Note: the PDK is modified. The flow below ran on IHP SG13G2 with a modified .lib file, in which the cells' delays, pin capacitances and power were randomly rescaled. The results are therefore not those of the original IHP SG13G2. The other PDK files (.lef, .gds, wire RC) are unchanged.

### config.mk
export PLATFORM = ihp-sg13g2
export DESIGN_NAME = seq_adder_n
export DESIGN_NICKNAME = d
export VERILOG_FILES = /design/src/rtl/seq_adder_n_pkg.sv /design/src/rtl/seq_adder_n_full_adder_k.sv /design/src/rtl/seq_adder_n.sv
export SDC_FILE = /design/constraint.sdc
export NUM_CORES = 1
export LEC_CHECK = 0
export ABC_CLOCK_PERIOD_IN_PS = 1900
export BUFFER_PORTS_ARGS = -buffer_cell sg13g2_buf_2
export CORE_MARGIN = 25
export CORE_UTILIZATION = 51
export CTS_CLUSTER_SIZE = 8
export DETAILED_ROUTE_END_ITERATION = 16
export LIB_FILES = /design/modified/sg13g2_stdcell_typ_1p20V_25C.lib
export PLACE_DENSITY = 0.78
export SLEW_MARGIN = 10
export SYNTH_ARGS = -nofsm -noshare
export SYNTH_HDL_FRONTEND = slang
export SYNTH_HIERARCHICAL = 1
export SYNTH_SLANG_ARGS = --single-unit
### constraint.sdc
create_clock -name clock -period 1.9 [get_ports clock]
set_input_delay 0 -clock clock [delete_from_list [all_inputs] [get_ports clock]]
set_output_delay 0 -clock clock [all_outputs]
set_load 0.05 [all_outputs]
### src/rtl/seq_adder_n_pkg.sv
// seq_adder_n_pkg: FSM state encodings and index-width helper shared by multi-cycle arithmetic blocks.
package seq_adder_n_pkg;

    typedef enum logic [1:0] {
        ST_IDLE = 2'd0,
        ST_RUN  = 2'd1,
        ST_DONE = 2'd2
    } state_e;

    // A single-chunk adder still needs a 1-bit index register.
    function automatic int idx_w(input int n);
        return (n <= 1) ? 1 : $clog2(n);
    endfunction

endpackage

### src/rtl/seq_adder_n_full_adder_k.sv
// full_adder_k: combinational K-bit ripple adder built from full-adder cells.
// With SEQ_ADDER_OVF_EN, also exposes the carry into the MSB cell (c_msb).
module full_adder_k #(
    parameter int K = 4
) (
    input  logic [K-1:0] x,
    input  logic [K-1:0] y,
    input  logic         c_in,
    output logic [K-1:0] s,
    output logic         c_out
`ifdef SEQ_ADDER_OVF_EN
    ,output logic        c_msb
`endif
);

    logic [K:0] c;

    assign c[0] = c_in;

    for (genvar i = 0; i < K; i++) begin : g_cell
        assign s[i]   = x[i] ^ y[i] ^ c[i];
        assign c[i+1] = (x[i] & y[i]) | (c[i] & (x[i] ^ y[i]));
    end

    assign c_out = c[K];
`ifdef SEQ_ADDER_OVF_EN
    assign c_msb = c[K-1];
`endif

endmodule

### src/rtl/seq_adder_n.sv
// seq_adder_n: multi-cycle N-bit adder, one K-bit chunk per clock, LSB first, valid/ready on both sides.
// Optional signed-overflow output ovf when SEQ_ADDER_OVF_EN is defined.
module seq_adder_n
    import seq_adder_n_pkg::*;
#(
    parameter int N = 16,
    parameter int K = 4
) (
    input  logic         clock,
    input  logic         reset,
    input  logic         in_valid,
    output logic         in_ready,
    input  logic [N-1:0] x,
    input  logic [N-1:0] y,
    input  logic         c_in,
    output logic         out_valid,
    input  logic         out_ready,
    output logic [N-1:0] s,
    output logic         c_out
`ifdef SEQ_ADDER_OVF_EN
    ,output logic        ovf
`endif
);

    localparam int C    = N / K;
    localparam int IW   = idx_w(C);
    localparam int LAST = C - 1;
    localparam logic [N-1:0] CMASK = N'({K{1'b1}});

    if (N % K != 0) begin : g_bad_k
        $error("seq_adder_n: N must be a multiple of K");
    end

    state_e         state_q, state_d;
    logic [N-1:0]   x_q, x_d, y_q, y_d, s_q, s_d;
    logic           carry_q, carry_d, c_out_q, c_out_d;
    logic [IW-1:0]  idx_q, idx_d;
    logic [31:0]    sh;
    logic [K-1:0]   xa, ya, sum;
    logic           co, last;

    assign sh   = 32'(idx_q) * 32'(K);
    assign xa   = K'(x_q >> sh);
    assign ya   = K'(y_q >> sh);
    assign last = idx_q == IW'(LAST);

`ifdef SEQ_ADDER_OVF_EN
    logic c_msb, ovf_q, ovf_d;
    // On the final chunk the MSB cell is bit N-1, so c_msb is the carry into the sign bit.
    assign ovf_d = (state_q == ST_RUN && last) ? c_msb ^ co : ovf_q;
    always_ff @(posedge clock) begin
        if (reset) ovf_q <= 1'b0;
        else       ovf_q <= ovf_d;
    end
    assign ovf = ovf_q;
`endif

    full_adder_k #(.K(K)) u_fa (
        .x     (xa),
        .y     (ya),
        .c_in  (carry_q),
        .s     (sum),
        .c_out (co)
`ifdef SEQ_ADDER_OVF_EN
        ,.c_msb(c_msb)
`endif
    );

    always_comb begin
        state_d = state_q;
        x_d     = x_q;
        y_d     = y_q;
        s_d     = s_q;
        carry_d = carry_q;
        c_out_d = c_out_q;
        idx_d   = idx_q;
        case (state_q)
            ST_IDLE: if (in_valid) begin
                x_d     = x;
                y_d     = y;
                carry_d = c_in;
                idx_d   = '0;
                state_d = ST_RUN;
            end
            ST_RUN: begin
                s_d     = (s_q & ~(CMASK << sh)) | (N'(sum) << sh);
                carry_d = co;
                idx_d   = last ? '0 : idx_q + IW'(1);
                c_out_d = last ? co : c_out_q;
                state_d = last ? ST_DONE : ST_RUN;
            end
            ST_DONE: state_d = out_ready ? ST_IDLE : ST_DONE;
            default: state_d = ST_IDLE;
        endcase
    end

    always_ff @(posedge clock) begin
        if (reset) begin
            state_q <= ST_IDLE;
            x_q     <= '0;
            y_q     <= '0;
            s_q     <= '0;
            carry_q <= 1'b0;
            c_out_q <= 1'b0;
            idx_q   <= '0;
        end else begin
            state_q <= state_d;
            x_q     <= x_d;
            y_q     <= y_d;
            s_q     <= s_d;
            carry_q <= carry_d;
            c_out_q <= c_out_d;
            idx_q   <= idx_d;
        end
    end

    assign in_ready  = state_q == ST_IDLE;
    assign out_valid = state_q == ST_DONE;
    assign s         = s_q;
    assign c_out     = c_out_q;

endmodule

### ihp-sg13g2_excerpts/config.mk
# From ihp-sg13g2/config.mk (excerpt)
# The design's config.mk overrides what is set with ?=.
export DONT_USE_CELLS += \
sg13g2_lgcp_1 \
sg13g2_sighold \
sg13g2_slgcp_1 \
sg13g2_dfrbp_2
export IO_PLACER_V ?= Metal2
export IO_PLACER_H ?= Metal3
export CORE_MARGIN ?= 17.5
export PLACE_DENSITY ?= 0.65
export MIN_ROUTING_LAYER    ?= Metal2
export MAX_ROUTING_LAYER    ?= Metal5
### ihp-sg13g2_excerpts/tech.lef
# From ihp-sg13g2/lef/sg13g2_tech.lef (excerpt)
LAYER Metal1
  TYPE ROUTING ;
  DIRECTION HORIZONTAL ;
  PITCH 0.42 ;
  WIDTH 0.16 ;
END Metal1
LAYER Metal2
  TYPE ROUTING ;
  DIRECTION VERTICAL ;
  PITCH 0.48 ;
  WIDTH 0.20 ;
END Metal2
LAYER Metal3
  TYPE ROUTING ;
  DIRECTION HORIZONTAL ;
  PITCH 0.42 ;
  WIDTH 0.20 ;
END Metal3
LAYER Metal4
  TYPE ROUTING ;
  DIRECTION VERTICAL ;
  PITCH 0.48 ;
  WIDTH 0.20 ;
END Metal4
LAYER Metal5
  TYPE ROUTING ;
  DIRECTION HORIZONTAL ;
  PITCH 0.42 ;
  WIDTH 0.20 ;
END Metal5
# From ihp-sg13g2/lef/sg13g2_stdcell.lef (excerpt)
SITE CoreSite
  CLASS CORE ;
  SIZE 0.48 BY 3.78 ;
END CoreSite
### ihp-sg13g2_excerpts/setRC.tcl
# From ihp-sg13g2/setRC.tcl (excerpt)
# Resistance in kohm and capacitance in pF, per um of wire. Final timing uses extracted values instead.
set_layer_rc -layer Metal2 -resistance 2.53519E-03 -capacitance 1.69121E-04
set_layer_rc -layer Metal3 -resistance 1.54329E-03 -capacitance 1.82832E-04
set_layer_rc -layer Metal4 -resistance 6.31424E-04 -capacitance 1.66454E-04
set_layer_rc -layer Metal5 -resistance 6.84051E-04 -capacitance 8.57431E-05
set_wire_rc -signal -resistance 2.07259E-03 -capacitance 1.73072E-04
set_wire_rc -clock -resistance 2.48603E-03 -capacitance 1.44812E-04
### ihp-sg13g2_excerpts/modified/cells.lib
/* modified .lib: these are not the original PDK's values */
/* An excerpt, not the whole library; the values are the modified ones that the flow read. It holds,
   for a selection of cell families, the type with the most total area after synthesis (run 1). Some
   cells of the worst setup path after layout (run 1) are included. Some of that path's arcs have
   their delay table, with only the index points near the path's slews and loads. Where several
   tables fit an arc's edges, the slowest sets its delay; tables that set no delay on this path are
   left out. The other tables are samples, cut to their first index points. Everything else is left
   out. */
/* /design/modified/sg13g2_stdcell_typ_1p20V_25C.lib (modified) */
library (sg13g2_stdcell_typ_1p20V_25C) {
  delay_model : table_lookup;
  capacitive_load_unit (1,pf);
  leakage_power_unit : "1pW";
  time_unit : "1ns";
  voltage_unit : "1V";
  nom_voltage : 1.2;
  power_lut_template (POWER_7x7ds1) {
    variable_1 : input_transition_time;
    variable_2 : total_output_net_capacitance;
  }
  lu_table_template (TIMING_DELAY_7x7ds1) {
    variable_1 : input_net_transition;
    variable_2 : total_output_net_capacitance;
  }
  power_lut_template (passive_POWER_7x1ds1) {
    variable_1 : input_transition_time;
  }
  cell (sg13g2_a21oi_1) {
    area : 9.072;
    cell_leakage_power : 159.123;
    pin (Y) {
      direction : "output";
      function : "!((A1*A2)+B1)";
      max_capacitance : 0.3;
      internal_power () {
        related_pin : "B1";
        rise_power (POWER_7x7ds1) {
          index_1 ("0.0186, 0.0966, 0.174");
          index_2 ("0.001, 0.0234");
          values ( \
            "0.00262369, 0.00314717", \
            "0.00255414, 0.00285601", \
            "0.00273431, 0.00276645" \
          );
        }
      }
    }
    pin (A1) {
      direction : "input";
      capacitance : 0.0030742;
      rise_capacitance : 0.00304564;
      fall_capacitance : 0.00310276;
    }
    pin (A2) {
      direction : "input";
      capacitance : 0.00311048;
      rise_capacitance : 0.00315774;
      fall_capacitance : 0.00306322;
    }
    pin (B1) {
      direction : "input";
      capacitance : 0.00293586;
      rise_capacitance : 0.00300778;
      fall_capacitance : 0.00286395;
    }
  }
  cell (sg13g2_a22oi_1) {
    area : 10.8486;
    pin (Y) {
      direction : "output";
      function : "!((A1*A2)+(B1*B2))";
      max_capacitance : 0.3;
      timing () {
        related_pin : "A1";
        timing_sense : negative_unate;
        timing_type : combinational;
        when : "(A2 * B1)";
        cell_rise (TIMING_DELAY_7x7ds1) {
          index_1 ("0.0186, 0.0966, 0.174");
          index_2 ("0.001, 0.0234");
          values ( \
            "0.0529938, 0.181839", \
            "0.0803874, 0.214479", \
            "0.0966775, 0.241647" \
          );
        }
      }
    }
    pin (A1) {
      direction : "input";
      capacitance : 0.00316568;
      rise_capacitance : 0.00314218;
      fall_capacitance : 0.00318918;
    }
    pin (A2) {
      direction : "input";
      capacitance : 0.0031576;
      rise_capacitance : 0.00321;
      fall_capacitance : 0.00310522;
    }
    pin (B1) {
      direction : "input";
      capacitance : 0.00309863;
      rise_capacitance : 0.00323855;
      fall_capacitance : 0.00295871;
    }
    pin (B2) {
      direction : "input";
      capacitance : 0.0030757;
      rise_capacitance : 0.00314037;
      fall_capacitance : 0.00301104;
    }
  }
  cell (sg13g2_and2_1) {
    area : 9.072;
    cell_leakage_power : 88.0704;
    pin (X) {
      direction : "output";
      function : "(A*B)";
      max_capacitance : 0.3;
      timing () {
        related_pin : "A";
        timing_sense : positive_unate;
        timing_type : combinational;
        cell_rise (TIMING_DELAY_7x7ds1) {
          index_1 ("0.0186, 0.0966, 0.174");
          index_2 ("0.001, 0.0234, 0.039");
          values ( \
            "0.0656345, 0.133731, 0.176997", \
            "0.0975023, 0.166563, 0.209753", \
            "0.118415, 0.188293, 0.231708" \
          );
        }
      }
    }
    pin (A) {
      direction : "input";
      capacitance : 0.00277139;
      rise_capacitance : 0.00277336;
      fall_capacitance : 0.00276941;
    }
    pin (B) {
      direction : "input";
      capacitance : 0.00276437;
      rise_capacitance : 0.00282256;
      fall_capacitance : 0.00270619;
    }
  }
  cell (sg13g2_buf_1) {
    area : 7.2576;
    pin (X) {
      direction : "output";
      function : "A";
      max_capacitance : 0.3;
      timing () {
        related_pin : "A";
        timing_sense : positive_unate;
        timing_type : combinational;
        cell_fall (TIMING_DELAY_7x7ds1) {
          index_1 ("0.0966, 0.174");
          index_2 ("0.001, 0.0234, 0.039");
          values ( \
            "0.121383, 0.201833, 0.251461", \
            "0.149698, 0.232119, 0.281901" \
          );
        }
      }
    }
    pin (A) {
      direction : "input";
      capacitance : 0.00185598;
      rise_capacitance : 0.00188004;
      fall_capacitance : 0.00183192;
    }
  }
  cell (sg13g2_buf_8) {
    area : 23.5872;
    cell_leakage_power : 796.593;
    pin (X) {
      direction : "output";
      function : "A";
      max_capacitance : 2.4;
    }
    pin (A) {
      direction : "input";
      capacitance : 0.00702394;
      rise_capacitance : 0.00714126;
      fall_capacitance : 0.00690663;
    }
  }
  cell (sg13g2_dfrbpq_1) {
    area : 48.9888;
    cell_leakage_power : 352.256;
    pin (Q) {
      direction : "output";
      function : "IQ";
      max_capacitance : 0.3;
    }
    pin (CLK) {
      direction : "input";
      capacitance : 0.00276968;
      rise_capacitance : 0.00296935;
      fall_capacitance : 0.00253673;
      internal_power () {
        rise_power (passive_POWER_7x1ds1) {
          index_1 ("0.0186, 0.0966, 0.174");
          values ( \
            "0.01889, 0.0182295, 0.0182746" \
          );
        }
      }
    }
    pin (D) {
      direction : "input";
      capacitance : 0.00141962;
      rise_capacitance : 0.00140953;
      fall_capacitance : 0.00142972;
    }
    pin (RESET_B) {
      direction : "input";
      capacitance : 0.00508666;
      rise_capacitance : 0.00509659;
      fall_capacitance : 0.00507838;
    }
    ff (IQ,IQN) {
      clear : "RESET_B'";
      clocked_on : "CLK";
      next_state : "D";
    }
  }
  cell (sg13g2_dfrbpq_2) {
    area : 50.8032;
    pin (Q) {
      direction : "output";
      function : "IQ";
      max_capacitance : 0.6;
      timing () {
        related_pin : "CLK";
        timing_sense : non_unate;
        timing_type : rising_edge;
        cell_rise (TIMING_DELAY_7x7ds1) {
          index_1 ("0.0186, 0.0966, 0.174");
          index_2 ("0.0468, 0.078");
          values ( \
            "0.239245, 0.282804", \
            "0.276785, 0.320311", \
            "0.302456, 0.345941" \
          );
        }
      }
    }
    pin (CLK) {
      direction : "input";
      capacitance : 0.00277906;
      rise_capacitance : 0.00297907;
      fall_capacitance : 0.00254571;
    }
    pin (D) {
      direction : "input";
      capacitance : 0.00142328;
      rise_capacitance : 0.00141333;
      fall_capacitance : 0.00143324;
    }
    pin (RESET_B) {
      direction : "input";
      capacitance : 0.00513072;
      rise_capacitance : 0.00514108;
      fall_capacitance : 0.00512209;
    }
    ff (IQ,IQN) {
      clear : "RESET_B'";
      clocked_on : "CLK";
      next_state : "D";
    }
  }
  cell (sg13g2_inv_1) {
    area : 5.4432;
    cell_leakage_power : 41.5821;
    pin (Y) {
      direction : "output";
      function : "!(A)";
      max_capacitance : 0.3;
      timing () {
        related_pin : "A";
        timing_sense : negative_unate;
        timing_type : combinational;
        cell_rise (TIMING_DELAY_7x7ds1) {
          index_1 ("0.0186, 0.0966");
          index_2 ("0.001, 0.0234, 0.039");
          values ( \
            "0.0263228, 0.108668, 0.164015", \
            "0.0509868, 0.163045, 0.220598" \
          );
        }
      }
    }
    pin (A) {
      direction : "input";
      capacitance : 0.00355564;
      rise_capacitance : 0.00361981;
      fall_capacitance : 0.00349148;
    }
  }
  cell (sg13g2_mux4_1) {
    area : 38.1024;
    cell_leakage_power : 511.473;
    pin (X) {
      direction : "output";
      function : "(A0*(!S0*!S1))+(A1*(S0*!S1))+(A2*(!S0*S1))+(A3*(S0*S1))";
      max_capacitance : 0.3;
      timing () {
        related_pin : "S0";
        timing_sense : negative_unate;
        timing_type : combinational;
        when : "(A2 * !A3 * S1)";
        cell_fall (TIMING_DELAY_7x7ds1) {
          index_1 ("0.0186, 0.0966, 0.174");
          index_2 ("0.001, 0.0234");
          values ( \
            "0.23575, 0.333693", \
            "0.283658, 0.38143", \
            "0.314219, 0.411884" \
          );
        }
      }
    }
    pin (A0) {
      direction : "input";
      capacitance : 0.00275458;
      rise_capacitance : 0.00279762;
      fall_capacitance : 0.00271153;
    }
    pin (A1) {
      direction : "input";
      capacitance : 0.00273214;
      rise_capacitance : 0.00277254;
      fall_capacitance : 0.00269175;
    }
    pin (A2) {
      direction : "input";
      capacitance : 0.00275324;
      rise_capacitance : 0.00279457;
      fall_capacitance : 0.00271191;
    }
    pin (A3) {
      direction : "input";
      capacitance : 0.00281438;
      rise_capacitance : 0.00285456;
      fall_capacitance : 0.0027742;
    }
    pin (S0) {
      direction : "input";
      capacitance : 0.00816629;
      rise_capacitance : 0.00973235;
      fall_capacitance : 0.00660023;
    }
    pin (S1) {
      direction : "input";
      capacitance : 0.00496787;
      rise_capacitance : 0.00502257;
      fall_capacitance : 0.00491317;
    }
  }
  cell (sg13g2_nand3_1) {
    area : 9.072;
    cell_leakage_power : 80.21;
    pin (Y) {
      direction : "output";
      function : "!(A*B*C)";
      max_capacitance : 0.3;
      timing () {
        related_pin : "A";
        timing_sense : negative_unate;
        timing_type : combinational;
        cell_fall (TIMING_DELAY_7x7ds1) {
          index_1 ("0.0186, 0.0966");
          index_2 ("0.001, 0.0234");
          values ( \
            "0.0540334, 0.221699", \
            "0.0853873, 0.26701" \
          );
        }
      }
    }
    pin (A) {
      direction : "input";
      capacitance : 0.00359971;
      rise_capacitance : 0.00364467;
      fall_capacitance : 0.00355475;
    }
    pin (B) {
      direction : "input";
      capacitance : 0.00376186;
      rise_capacitance : 0.00389364;
      fall_capacitance : 0.00363009;
    }
    pin (C) {
      direction : "input";
      capacitance : 0.00372396;
      rise_capacitance : 0.00387531;
      fall_capacitance : 0.00357261;
    }
  }
  cell (sg13g2_nor2b_1) {
    area : 9.072;
    cell_leakage_power : 96.3909;
    pin (Y) {
      direction : "output";
      function : "!(A+!B_N)";
      max_capacitance : 0.3;
      timing () {
        related_pin : "A";
        timing_sense : negative_unate;
        timing_type : combinational;
        cell_rise (TIMING_DELAY_7x7ds1) {
          index_1 ("0.0186, 0.0966, 0.174");
          index_2 ("0.001, 0.0234, 0.039");
          values ( \
            "0.0409735, 0.194982, 0.299577", \
            "0.0675748, 0.235898, 0.340626", \
            "0.0819149, 0.27469, 0.38107" \
          );
        }
      }
    }
    pin (A) {
      direction : "input";
      capacitance : 0.00301118;
      rise_capacitance : 0.0030873;
      fall_capacitance : 0.00293507;
    }
    pin (B_N) {
      direction : "input";
      capacitance : 0.00233391;
      rise_capacitance : 0.00236501;
      fall_capacitance : 0.00230281;
    }
  }
  cell (sg13g2_o21ai_1) {
    area : 9.072;
    cell_leakage_power : 158.3;
    pin (Y) {
      direction : "output";
      function : "!((A1+A2)*B1)";
      max_capacitance : 0.3;
      timing () {
        related_pin : "A1";
        timing_sense : negative_unate;
        timing_type : combinational;
        cell_rise (TIMING_DELAY_7x7ds1) {
          index_1 ("0.0186, 0.0966, 0.174");
          index_2 ("0.001, 0.0234");
          values ( \
            "0.0741941, 0.248226", \
            "0.105837, 0.284196", \
            "0.126411, 0.314979" \
          );
        }
      }
      internal_power () {
        related_pin : "B1";
        rise_power (POWER_7x7ds1) {
          index_1 ("0.0186, 0.0966, 0.174");
          index_2 ("0.001, 0.0234");
          values ( \
            "0.00327967, 0.00427422", \
            "0.00298266, 0.00381714", \
            "0.0032698, 0.003537" \
          );
        }
      }
    }
    pin (A1) {
      direction : "input";
      capacitance : 0.00421444;
      rise_capacitance : 0.00433023;
      fall_capacitance : 0.00409865;
    }
    pin (A2) {
      direction : "input";
      capacitance : 0.00417575;
      rise_capacitance : 0.00440942;
      fall_capacitance : 0.00394207;
    }
    pin (B1) {
      direction : "input";
      capacitance : 0.00401204;
      rise_capacitance : 0.00412453;
      fall_capacitance : 0.00389955;
    }
  }
  cell (sg13g2_or2_1) {
    area : 9.072;
    cell_leakage_power : 78.1286;
    pin (X) {
      direction : "output";
      function : "(A+B)";
      max_capacitance : 0.3;
      timing () {
        related_pin : "A";
        timing_sense : positive_unate;
        timing_type : combinational;
        cell_rise (TIMING_DELAY_7x7ds1) {
          index_1 ("0.0186, 0.0966, 0.174");
          index_2 ("0.001, 0.0234, 0.039");
          values ( \
            "0.0845501, 0.183511, 0.248661", \
            "0.140296, 0.240042, 0.305271", \
            "0.176245, 0.277296, 0.342464" \
          );
        }
      }
    }
    pin (A) {
      direction : "input";
      capacitance : 0.00232062;
      rise_capacitance : 0.00231174;
      fall_capacitance : 0.0023295;
    }
    pin (B) {
      direction : "input";
      capacitance : 0.00215929;
      rise_capacitance : 0.00220802;
      fall_capacitance : 0.00211055;
    }
  }
  cell (sg13g2_tiehi) {
    area : 7.2576;
    cell_leakage_power : 38.3236;
    pin (L_HI) {
      direction : "output";
      function : "1";
    }
  }
  cell (sg13g2_xnor2_1) {
    area : 14.5152;
    cell_leakage_power : 264.883;
    pin (Y) {
      direction : "output";
      function : "!(A^B)";
      max_capacitance : 0.3;
      timing () {
        related_pin : "B";
        timing_sense : non_unate;
        timing_type : combinational;
        cell_rise (TIMING_DELAY_7x7ds1) {
          index_1 ("0.0186, 0.0966");
          index_2 ("0.001, 0.0234");
          values ( \
            "0.0551538, 0.210846", \
            "0.0882637, 0.252981" \
          );
        }
      }
    }
    pin (A) {
      direction : "input";
      capacitance : 0.00556557;
      rise_capacitance : 0.00559843;
      fall_capacitance : 0.00553271;
    }
    pin (B) {
      direction : "input";
      capacitance : 0.00503743;
      rise_capacitance : 0.00505851;
      fall_capacitance : 0.00501634;
    }
  }
}
The following results are with the modified .lib, not the original.
Word level (Yosys, flattened, before mapping). Cells that the tools add are included.

Bits in registers: 54. Input port bits: 37. Word-level logic and storage cells: 53.

$add $sub $neg: 1. Eq/ne operators: 4. Shift-type cells: 4. Mux-type cells: 9. Bitwise operators: 23. Reduce and logical (&&, ||, !) cells: 5.

Operators with widths (count): right shift 16 x 4 -> 4 bit (2); AND 16 bit (1); inverter 16 bit (1); OR 16 bit (1); << shifter 4 x 4 -> 16 bit (1); << shifter 4 x 4 -> 16 bit (first input constant) (1); 2-to-1 mux 2 bit (5); AND 1 bit (8); bitwise XOR 1 bit (8); one-hot mux 2 bit (3 select lines) (1); AND reduction 2 bit (3); equality test 2 bit (second input constant) (2); OR 1 bit (4); one-hot mux 2 bit (2 select lines) (1); adder 2 x 1 -> 2 bit (second input constant) (1); equality test 2 x 1 -> 1 bit (second input constant) (1); logical NOT 2 bit (1); != test 2 bit (second input constant) (1); one-hot mux 1 bit (2 select lines) (1); nonzero test 2 bit (1); 2-to-1 mux 1 bit (1).

Logic depth before layout (Yosys ltp). Gate-level depths: netlist (run 1).

Depth after elaboration: 11. Gate-level depth with buffers: 10. Gate-level depth less buffers: 8.

By module. The synthesis (run 1) kept the hierarchy.

By module, submodules not included: seq_adder_n (instances 1, cells each 267, area an instance 5040.4 um^2); full_adder_k (instances 1, cells each 22, area an instance 241.3 um^2).

Worst setup path after synthesis (run 1). OpenSTA, ideal clock, no wires.

Path type: register -> register. From: register idx_q[0]. To: register s_q[11] (netlist: s[11]). Setup time: 120 ps. Data arrival time: 1825 ps. Data required time: 1780 ps. Setup slack: -45 ps. Stages on the path, launching flop included: 11. Period minus slack after synthesis: 1945 ps. Cell sequence: dfrbpq_1 -> buf_2 -> buf_4 -> mux4_1 -> o21ai_1 -> a21oi_2 -> o21ai_1 -> nand2_1 -> xnor2_1 -> nor2b_1 -> mux2_1.

Word-level cells in the longest chain between the ends: 11. Elaborated cells on any way between the ends: 21. Those cells by class: shift (4); bitwise (17).

RTL lines: start: declaration (line seq_adder_n.sv:37) `logic [IW-1:0] idx_q, idx_d;`; start signal: assignment (line seq_adder_n.sv:113) `idx_q <= idx_d;`; right shift 16 x 4 -> 4 bit * (line seq_adder_n.sv:44) `assign ya = K'(y_q >> sh);`; net ya[0] (line seq_adder_n.sv:39) `logic [K-1:0] xa, ya, sum;`; bitwise XOR 1 bit (line seq_adder_n_full_adder_k.sv:22) `assign c[i+1] = (x[i] & y[i]) | (c[i] & (x[i] ^ y[i]));`; AND 1 bit (line seq_adder_n_full_adder_k.sv:22); OR 1 bit * (line seq_adder_n_full_adder_k.sv:22); AND 1 bit * (line seq_adder_n_full_adder_k.sv:22); OR 1 bit * (line seq_adder_n_full_adder_k.sv:22); AND 1 bit * (line seq_adder_n_full_adder_k.sv:22); OR 1 bit * (line seq_adder_n_full_adder_k.sv:22); bitwise XOR 1 bit * (line seq_adder_n_full_adder_k.sv:21) `assign s[i] = x[i] ^ y[i] ^ c[i];`; net sum[3] (line seq_adder_n.sv:39); << shifter 4 x 4 -> 16 bit * (line seq_adder_n.sv:86) `s_d = (s_q & ~(CMASK << sh)) | (N'(sum) << sh);`; OR 16 bit * (line seq_adder_n.sv:86); end signal: assignment (line seq_adder_n.sv:102) `s_q <= '0;`; end signal: assignment (line seq_adder_n.sv:110) `s_q <= s_d;`; end: declaration (line seq_adder_n.sv:35) `logic [N-1:0] x_q, x_d, y_q, y_d, s_q, s_d;`.

Mark *: on every way through the listed nets, which the timed path passes. The rest lies on a longest branch. A chain may end at the register's enable or synchronous reset.

Final worst setup path (run 1).
From: register idx_q[0]. To: register s_q[7] (netlist: s[7]).

Same word-level chain as after synthesis.

Use of the excerpt's cells after synthesis (run 1).
Cells by type: dfrbpq_1 (count 54, area of all instances 2645.4 um^2); o21ai_1 (count 46, area of all instances 417.3 um^2); a21oi_1 (count 44, area of all instances 399.2 um^2); nand3_1 (count 41, area of all instances 372.0 um^2); mux4_1 (count 8, area of all instances 304.8 um^2); nor2b_1 (count 15, area of all instances 136.1 um^2); xnor2_1 (count 7, area of all instances 101.6 um^2); buf_8 (count 4, area of all instances 94.3 um^2); buf_1 (count 12, area of all instances 87.1 um^2); and2_1 (count 3, area of all instances 27.2 um^2); or2_1 (count 3, area of all instances 27.2 um^2); inv_1 (count 4, area of all instances 21.8 um^2); a22oi_1 (count 2, area of all instances 21.7 um^2); tiehi (count 1, area of all instances 7.3 um^2); types not in the excerpt (15) (count 45, area of all instances 618.7 um^2); total (count 289, area of all instances 5281.6 um^2).

Cell delays on the worst setup path of the routed design (run 1). With extracted wires. A load is pins plus wire; the timer also models wire resistance, so a delay can differ from the table's value at that load.

Path type: register -> register. Clock arrival at the launching flip-flop: 0.3348 ns.

Arcs: dfrbpq_2 (timing arc CLK->Q, transitions rise->rise, input wire delay 0.0000 ns, slew at the input 0.0658 ns, fanout 7, load 0.0544 pF, arc delay 0.2720 ns, arrival at the output 0.6068 ns); mux4_1 (timing arc S0->X, transitions rise->fall, input wire delay 0.0008 ns, slew at the input 0.1172 ns, fanout 4, load 0.0179 pF, arc delay 0.3653 ns, arrival at the output 0.9730 ns); buf_1 (timing arc A->X, transitions fall->fall, input wire delay 0.0001 ns, slew at the input 0.1043 ns, fanout 1, load 0.0044 pF, arc delay 0.1365 ns, arrival at the output 1.1095 ns); a22oi_1 (timing arc A1->Y, transitions fall->rise, input wire delay 0.0000 ns, slew at the input 0.0373 ns, fanout 1, load 0.0068 pF, arc delay 0.0932 ns, arrival at the output 1.2028 ns); a21oi_2 (timing arc A2->Y, transitions rise->fall, input wire delay 0.0000 ns, slew at the input 0.1003 ns, fanout 3, load 0.0125 pF, arc delay 0.0946 ns, arrival at the output 1.2975 ns); o21ai_1 (timing arc A1->Y, transitions fall->rise, input wire delay 0.0001 ns, slew at the input 0.0734 ns, fanout 1, load 0.0054 pF, arc delay 0.1308 ns, arrival at the output 1.4284 ns); nand2_1 (timing arc B->Y, transitions rise->fall, input wire delay 0.0000 ns, slew at the input 0.1126 ns, fanout 1, load 0.0060 pF, arc delay 0.1066 ns, arrival at the output 1.5350 ns); xnor2_1 (timing arc B->Y, transitions fall->rise, input wire delay 0.0001 ns, slew at the input 0.0661 ns, fanout 2, load 0.0090 pF, arc delay 0.1325 ns, arrival at the output 1.6676 ns); buf_2 (timing arc A->X, transitions rise->rise, input wire delay 0.0001 ns, slew at the input 0.1233 ns, fanout 2, load 0.0102 pF, arc delay 0.1652 ns, arrival at the output 1.8329 ns); nand3_1 (timing arc A->Y, transitions rise->fall, input wire delay 0.0001 ns, slew at the input 0.0511 ns, fanout 1, load 0.0053 pF, arc delay 0.1006 ns, arrival at the output 1.9336 ns); a21oi_1 (timing arc A1->Y, transitions fall->rise, input wire delay 0.0000 ns, slew at the input 0.0953 ns, fanout 1, load 0.0033 pF, arc delay 0.0850 ns, arrival at the output 2.0186 ns).

Data arrival time: 2.0186 ns. Data required time: 2.1196 ns. Setup slack: 0.1010 ns.

The following results are with the modified .lib, not the original.
==> results of run 1 <==
[final cells by class]
| class | count | area (sq um) |
|---|---|---|
| clock buffer | 11 | 160 |
| tie | 54 | 392 |
| sequential | 54 | 2650 |
| inverter | 5 | 39.9 |
| timing repair buffer | 133 | 1380 |
| multi-input combinational | 199 | 2180 |
| fill | 475 | 3150 |
[synth_stat cells, drive strengths merged]
cell type / number / area (sq um)
dfrbpq: 54 / 2650
o21ai: 46 / 417
a21oi: 45 / 414
nand3: 41 / 372
buf: 30 / 408
nor2b: 16 / 149
mux2: 10 / 181
mux4: 8 / 305
xnor2: 7 / 102
inv: 5 / 39.9
nand2: 5 / 36.3
nor2: 5 / 36.3
and2: 3 / 27.2
nand2b: 3 / 27.2
or2: 3 / 27.2
a22oi: 2 / 21.7
a21o: 1 / 12.7
a221oi: 1 / 14.5
nand3b: 1 / 12.7
nor4: 1 / 10.9
tiehi: 1 / 7.26
xor2: 1 / 14.5
[repair_timing]
action / 4_1_cts / 5_1_grt
endpoints found under the hold margin: 35 / 1
gates resized for setup: 0 / 2
setup buffers: 0 / 3
endpoints found under the setup margin: 0 / 5
hold buffers: 34 / 1
[flip-flops by register name (all words and copies together), names as in the netlist]
name and count:
x_q 16, s 16, c_out 1, carry_q 1
state_q 2, idx_q 2, y_q 16
[routing by layer]
layer   vias to the layer above  wire length (microns)  track usage
Metal1                     1362                      -            -
Metal5                        -                     42            0
Metal2                     1078                   5830        0.166
Metal4                        2                    307      0.00368
Metal3                       54                   4440       0.0953
[how the worst max path moves through the flow]
stage / start / end / slack, ns / cells after the start
after detailed placement: idx_q[0]$_SDFFE_PP0P_ / s[7]$_SDFFE_PP0P_ / -0.01 / 9
after CTS: idx_q[0]$_SDFFE_PP0P_ / s[7]$_SDFFE_PP0P_ / 0.0007 / 9
final: idx_q[0]$_SDFFE_PP0P_ / s[7]$_SDFFE_PP0P_ / 0.10 / 10
after floorplan: idx_q[1]$_SDFFE_PP0P_ / s[11]$_SDFFE_PP0P_ / 0.0001 / 10
after global routing: idx_q[0]$_SDFFE_PP0P_ / s[7]$_SDFFE_PP0P_ / 0.009 / 10
after global placement: idx_q[0]$_SDFFE_PP0P_ / s[3]$_SDFFE_PP0P_ / 0.10 / 9
[metrics by stage]
step | setup TNS [ns] | hold WS [ns] | setup WS (ns)
final | 0 | 0.0670 | 0.101
after global routing | 0 | 0.0467 | 0.00941
after CTS | 0 | 0.00416 | 0.000728
after detailed placement | -0.0117 | 0.218 | -0.0117
after global placement | 0 | 0.216 | 0.100
after floorplan | 0 | 0.116 | 0.000138
[logic make-up (layout without fill, tap and decap cells)]
logic type,count (synthesis),in the layout
XOR/XNOR,8,8
buffers and inverters,35,149
AO/OA/AOI/OAI,95,95
other,1,54
AND/OR/NAND/NOR,78,78
multiplexers,18,18
flip-flops,54,54
[worst reg2reg max path, stage delays in order (launching register included)]
cell      delay [ns]
dfrbpq_2        0.27
mux4_1          0.37
buf_1           0.14
a22oi_1         0.09
a21oi_2         0.09
o21ai_1         0.13
nand2_1         0.11
xnor2_1         0.13
buf_2           0.17
nand3_1         0.10
a21oi_1         0.09
[where the power goes]
group          total, mW  internal (mW)  switching, mW
Clock              0.539          0.314          0.225
Sequential          2.73           2.71         0.0244
Combinational      0.369          0.211          0.158
==> results.json, run 1 <==
{
  "status": "completed",
  "routedWlPerCell_microns": 23.3,
  "dieArea_sq_um": 23000,
  "synth_seq_cells": 54,
  "cp_slowest_cell": "mux4_1",
  "drive_gt1_frac": 0.156,
  "ff2ff_setup_slack_ns": 0.10,
  "wirelength_microns": 10600,
  "die_x_microns": 152,
  "synth_mux_area_frac": 0.0921,
  "grt_overflow_total": 0,
  "dpl_cell_area_sq_um": 6050,
  "vdd_drop_max_mv": 4.42,
  "timing.critical_path.slowest_cell_delay_ns": 0.37,
  "yosysWarnings": 4,
  "grtUsageTotal": 0.0641,
  "insertedDiodeCount": 0,
  "h-tree-depth": 3,
  "fin_nets": 493,
  "fmaxAchievable_ghz": 0.556,
  "crit_required_ns": 2.12,
  "coreArea_sq_um": 9950,
  "port_buffers": 55,
  "crit_arrival_ns": 2.02,
  "clk_pin_slew_ns": 0.07,
  "r2r_start": "idx_q[0]$_SDFFE_PP0P_",
  "min_period_ns": 1.80,
  "power_density_nw_per_um2": 535,
  "setup_viol_count_final": 0,
  "rsz0062_at_grt": "false",
  "relSlewSlack": 0.837,
  "place_congestion": 0.497,
  "crit_family": "compound AO/OA/AOI/OAI gates",
  "cts-root-buf": "buf_4",
  "start_util": 0.531,
  "avgSynthCellArea_sq_um": 18.3,
  "antenna_found_initial": 0,
  "final_util": 0.684,
  "num_vias": 2496,
  "ios": 56,
  "clock_skew_ns": 0.00803,
  "slew_violations": 0,
  "clock_sinks": 54,
  "finalPower_mw": 3.64,
  "drv_fanout": 0,
  "path_max_fanout": 7,
  "die_y_microns": 152,
  "placed_cells": 407,
  "cp-start-kind": "flip-flop",
  "reg2reg_depth": 10,
  "stdcell_area_sq_um": 6800,
  "drv_cap": 0,
  "synthXorXnorAreaFrac": 0.0220,
  "syn_inst": 289,
  "cts_buffers": 9,
  "grt_pass1_vias": 2626,
  "yosys.cell_types.count": 29,
  "worst_pin_slew_ns": 0.409,
  "cts_tree": "done",
  "drtIter0Drc": 104,
  "via_per_inst": 5.47,
  "syn2layout_area_growth_pct": 28.8,
  "mostFrequentLayoutCells": "buf_2, tiehi, dfrbpq_1",
  "r2r-end": "s[7]$_SDFFE_PP0P_",
  "endpoint_kind": "flip-flop",
  "drc": 0,
  "grt_pass1_wl_microns": 17000,
  "hold_viol": 0,
  "clock_path_buffers": 2,
  "cp_cell_sequence": "mux4_1, buf_1, a22oi_1, a21oi_2, o21ai_1, nand2_1, xnor2_1, buf_2, nand3_1, a21oi_1",
  "grt_max_degree": 9,
  "path_class": "reg -> reg",
  "timing.critical_path.buf_inv": 2,
  "worstSkewPairLatency_ns": 0.34,
  "synth_comb_area_leader": "compound AO/OA/AOI/OAI gates",
  "syn_area_sq_um": 5280,
  "dpl.hpwl_microns": 8140,
  "hold_depth": 3,
  "p_leak_nw": 186,
  "min_to": "carry_q$_SDFFE_PP0P_",
  "antenna_left": 0,
  "layout.cells.non_filler": 456,
  "synthSimpleGateAreaFrac": 0.132,
  "rows": 26,
  "synth_seq_area_share": 0.501,
  "hold_start": "in_valid",
  "nWellTaps": 0,
  "finalCritPeriodShare": 0.947,
  "hold_class": "in -> reg",
  "layout_commonest_cell": "buf_2",
  "first_pass_iters": 4,
  "synth_compound_area_frac": 0.167
}
(Power assumes the default switching activity.)
==> run 2, diff against run 1 <==
ABC_AREA = 1   (was default)
CORE_UTILIZATION = 50   (was 51)
PLACE_DENSITY = 0.77   (was 0.78)
The following results are with the modified .lib, not the original.
==> results.json, run 2 <==
{
  "hold_class": "in -> reg",
  "yosysWarnings": 4,
  "synthTopCellsByArea": "dfrbpq_1, a21oi_1, o21ai_1, inv_1, nor2_1",
  "insertedDiodeCount": 0,
  "drv_cap": 0,
  "coreArea_sq_um": 9770,
  "yosys.area.top_type": "dfrbpq_1",
  "synth_seq_area_share": 0.527,
  "syn_area_sq_um": 5020,
  "layout_commonest_cell": "buf_2",
  "crit_family": "simple AND/OR/NAND/NOR gates",
  "fin_ws_ns": 0.0994,
  "cp_slowest_cell": "dfrbpq_2",
  "grtUsageTotal": 0.0654,
  "path_max_fanout": 8,
  "cts-root-buf": "buf_4",
  "cp_cell_sequence": "inv_8, nor2_2, a22oi_1, nand2_2, nor2_2, o21ai_1, a21oi_2, nor2b_2, nor2b_2, xnor2_1, nand2_1, nor2_1, nor2_1, nor2b_1",
  "p_leak_nw": 179,
  "port_buffers": 55,
  "yosys.cell_types.count": 27,
  "path_class": "reg -> reg",
  "min_period_ns": 1.80,
  "antenna_found_initial": 0,
  "fmaxAchievable_ghz": 0.555,
  "cts_buffers": 9,
  "timing.critical_path.buf_inv": 1,
  "synth_top_area_share": 0.527,
  "critical_path.startpoint": "idx_q[0]$_SDFFE_PP0P_",
  "finalCritPeriodShare": 0.948,
  "die_x_microns": 150,
  "grt_pass1_vias": 2594,
  "syn_inst": 321,
  "fin_nets": 535,
  "placed_cells": 444,
  "ys_top_cells_by_count": "dfrbpq_1, a21oi_1, inv_1, o21ai_1, nor2_1",
  "clock_skew_ns": 0.0127,
  "layout.cells.non_filler": 498,
  "h-tree-depth": 3,
  "first_pass_iters": 4,
  "syn2layout_area_growth_pct": 33.4,
  "hold_viol": 0,
  "rsz0062_at_grt": "true",
  "routedWlPerCell_microns": 20.9,
  "slew_violations": 0,
  "grt_overflow_total": 0,
  "clock_sinks": 54,
  "die_y_microns": 150,
  "nWellTaps": 0,
  "drv_fanout": 0,
  "grt_pass1_wl_microns": 16200,
  "crit_arrival_ns": 2.04,
  "dpl.hpwl_microns": 7930,
  "clock_path_buffers": 2,
  "timing.critical_path.slowest_cell_delay_ns": 0.28,
  "worstSkewPairLatency_ns": 0.36,
  "mostFrequentLayoutCells": "buf_2, tiehi, dfrbpq_1",
  "drc": 0,
  "power_density_nw_per_um2": 563,
  "r2r_start": "idx_q[0]$_SDFFE_PP0P_",
  "rows": 26,
  "hold_start": "c_in",
  "avgSynthCellArea_sq_um": 15.7,
  "vdd_drop_max_mv": 5.02,
  "dieArea_sq_um": 22600,
  "via_per_inst": 5.05,
  "place_congestion": 0.542,
  "synth.most_common_cell": "dfrbpq_1",
  "synth_ff_type": "dfrbpq_1",
  "relSlewSlack": 0.894,
  "clk_pin_slew_ns": 0.08,
  "drive_gt1_frac": 0.191,
  "antenna_left": 0,
  "endpoint_kind": "flip-flop",
  "worst_pin_slew_ns": 0.266,
  "cts_tree": "done",
  "ios": 56,
  "status": "completed",
  "num_vias": 2517,
  "synth_seq_cells": 54,
  "crit_required_ns": 2.14,
  "start_util": 0.514,
  "place_worst_setup_slack_ns": -0.0487,
  "wirelength_microns": 10400,
  "cp-start-kind": "flip-flop",
  "drtIter0Drc": 138,
  "setup_viol_count_final": 0,
  "grt_max_degree": 9
}
run 2: worst paths after layout:
check                         endpoint  slack [ns]  cells past startpoint
hold reg to reg      s[7]$_SDFFE_PP0P_        0.31                      2
setup / recovery    s[11]$_SDFFE_PP0P_         0.1                     14
setup reg to reg    s[11]$_SDFFE_PP0P_         0.1                     14
hold / removal    carry_q$_SDFFE_PP0P_        0.03                      4
run 2: per-stage QoR:
| stage | power, mW | setup TNS [ns] | hold slack (ns) | utilization | cell area, sq um |
|---|---|---|---|---|---|
| CTS | 3.76 | 0 | 0.0184 | 0.679 | 6630 |
| finish | 3.77 | 0 | 0.0251 | 0.687 | 6700 |
| global placement | 3.18 | 0 | 0.240 | 0.603 | 5890 |
| global route | 3.87 | -0.135 | 0.000189 | 0.687 | 6700 |
| detailed placement | 3.19 | -0.0879 | 0.248 | 0.603 | 5890 |
| floorplan | 3.10 | 0 | 0.148 | - | 5410 |
run 2: layout make-up:
class / count / area [sq um]
clock buffer: 11 / 160
fill: 494 / 3060
inverter: 52 / 312
multi-input combinational: 198 / 1830
sequential: 54 / 2650
tie: 54 / 392
timing repair buffer: 129 / 1360
run 2: cells by family after synthesis:
family,share of synthesized area
other,0.00144
and+or+nand+nor,0.151
DFF,0.527
AOI/OAI and AO/OA,0.191
buffers and inverters,0.110
xor gates and xnor gates,0.0202
run 2: layer usage:
metal / global-route usage / vias up / routed length (microns)
Metal1: - / 1387 / -
Metal2: 0.175 / 1096 / 5970
Metal3: 0.0957 / 34 / 4270
Metal4: 0 / 0 / 144
Metal5: 0 / - / 0
run 2: where the power goes:
part           switching, mW  internal, mW
registers             0.0329          2.75
clock network          0.236         0.314
logic                  0.201         0.237
run 2: what timing repair did:
action	4_1_cts	5_1_grt
pin swaps	0	7
endpoints found under the setup margin	7	13
hold endpoints to repair	39	0
hold buffers	35	0
gates cloned	0	0
gates resized for setup	1	7
setup buffers	0	8
run 2: worst register-to-register path, stage delays in order (launching register included):
cell and delay, ns:
dfrbpq_2 0.28, inv_8 0.05, nor2_2 0.19, a22oi_1 0.15, nand2_2 0.09, nor2_2 0.06
o21ai_1 0.14, a21oi_2 0.10, nor2b_2 0.07, nor2b_2 0.05, xnor2_1 0.14, nand2_1 0.13
nor2_1 0.10, nor2_1 0.06, nor2b_1 0.07
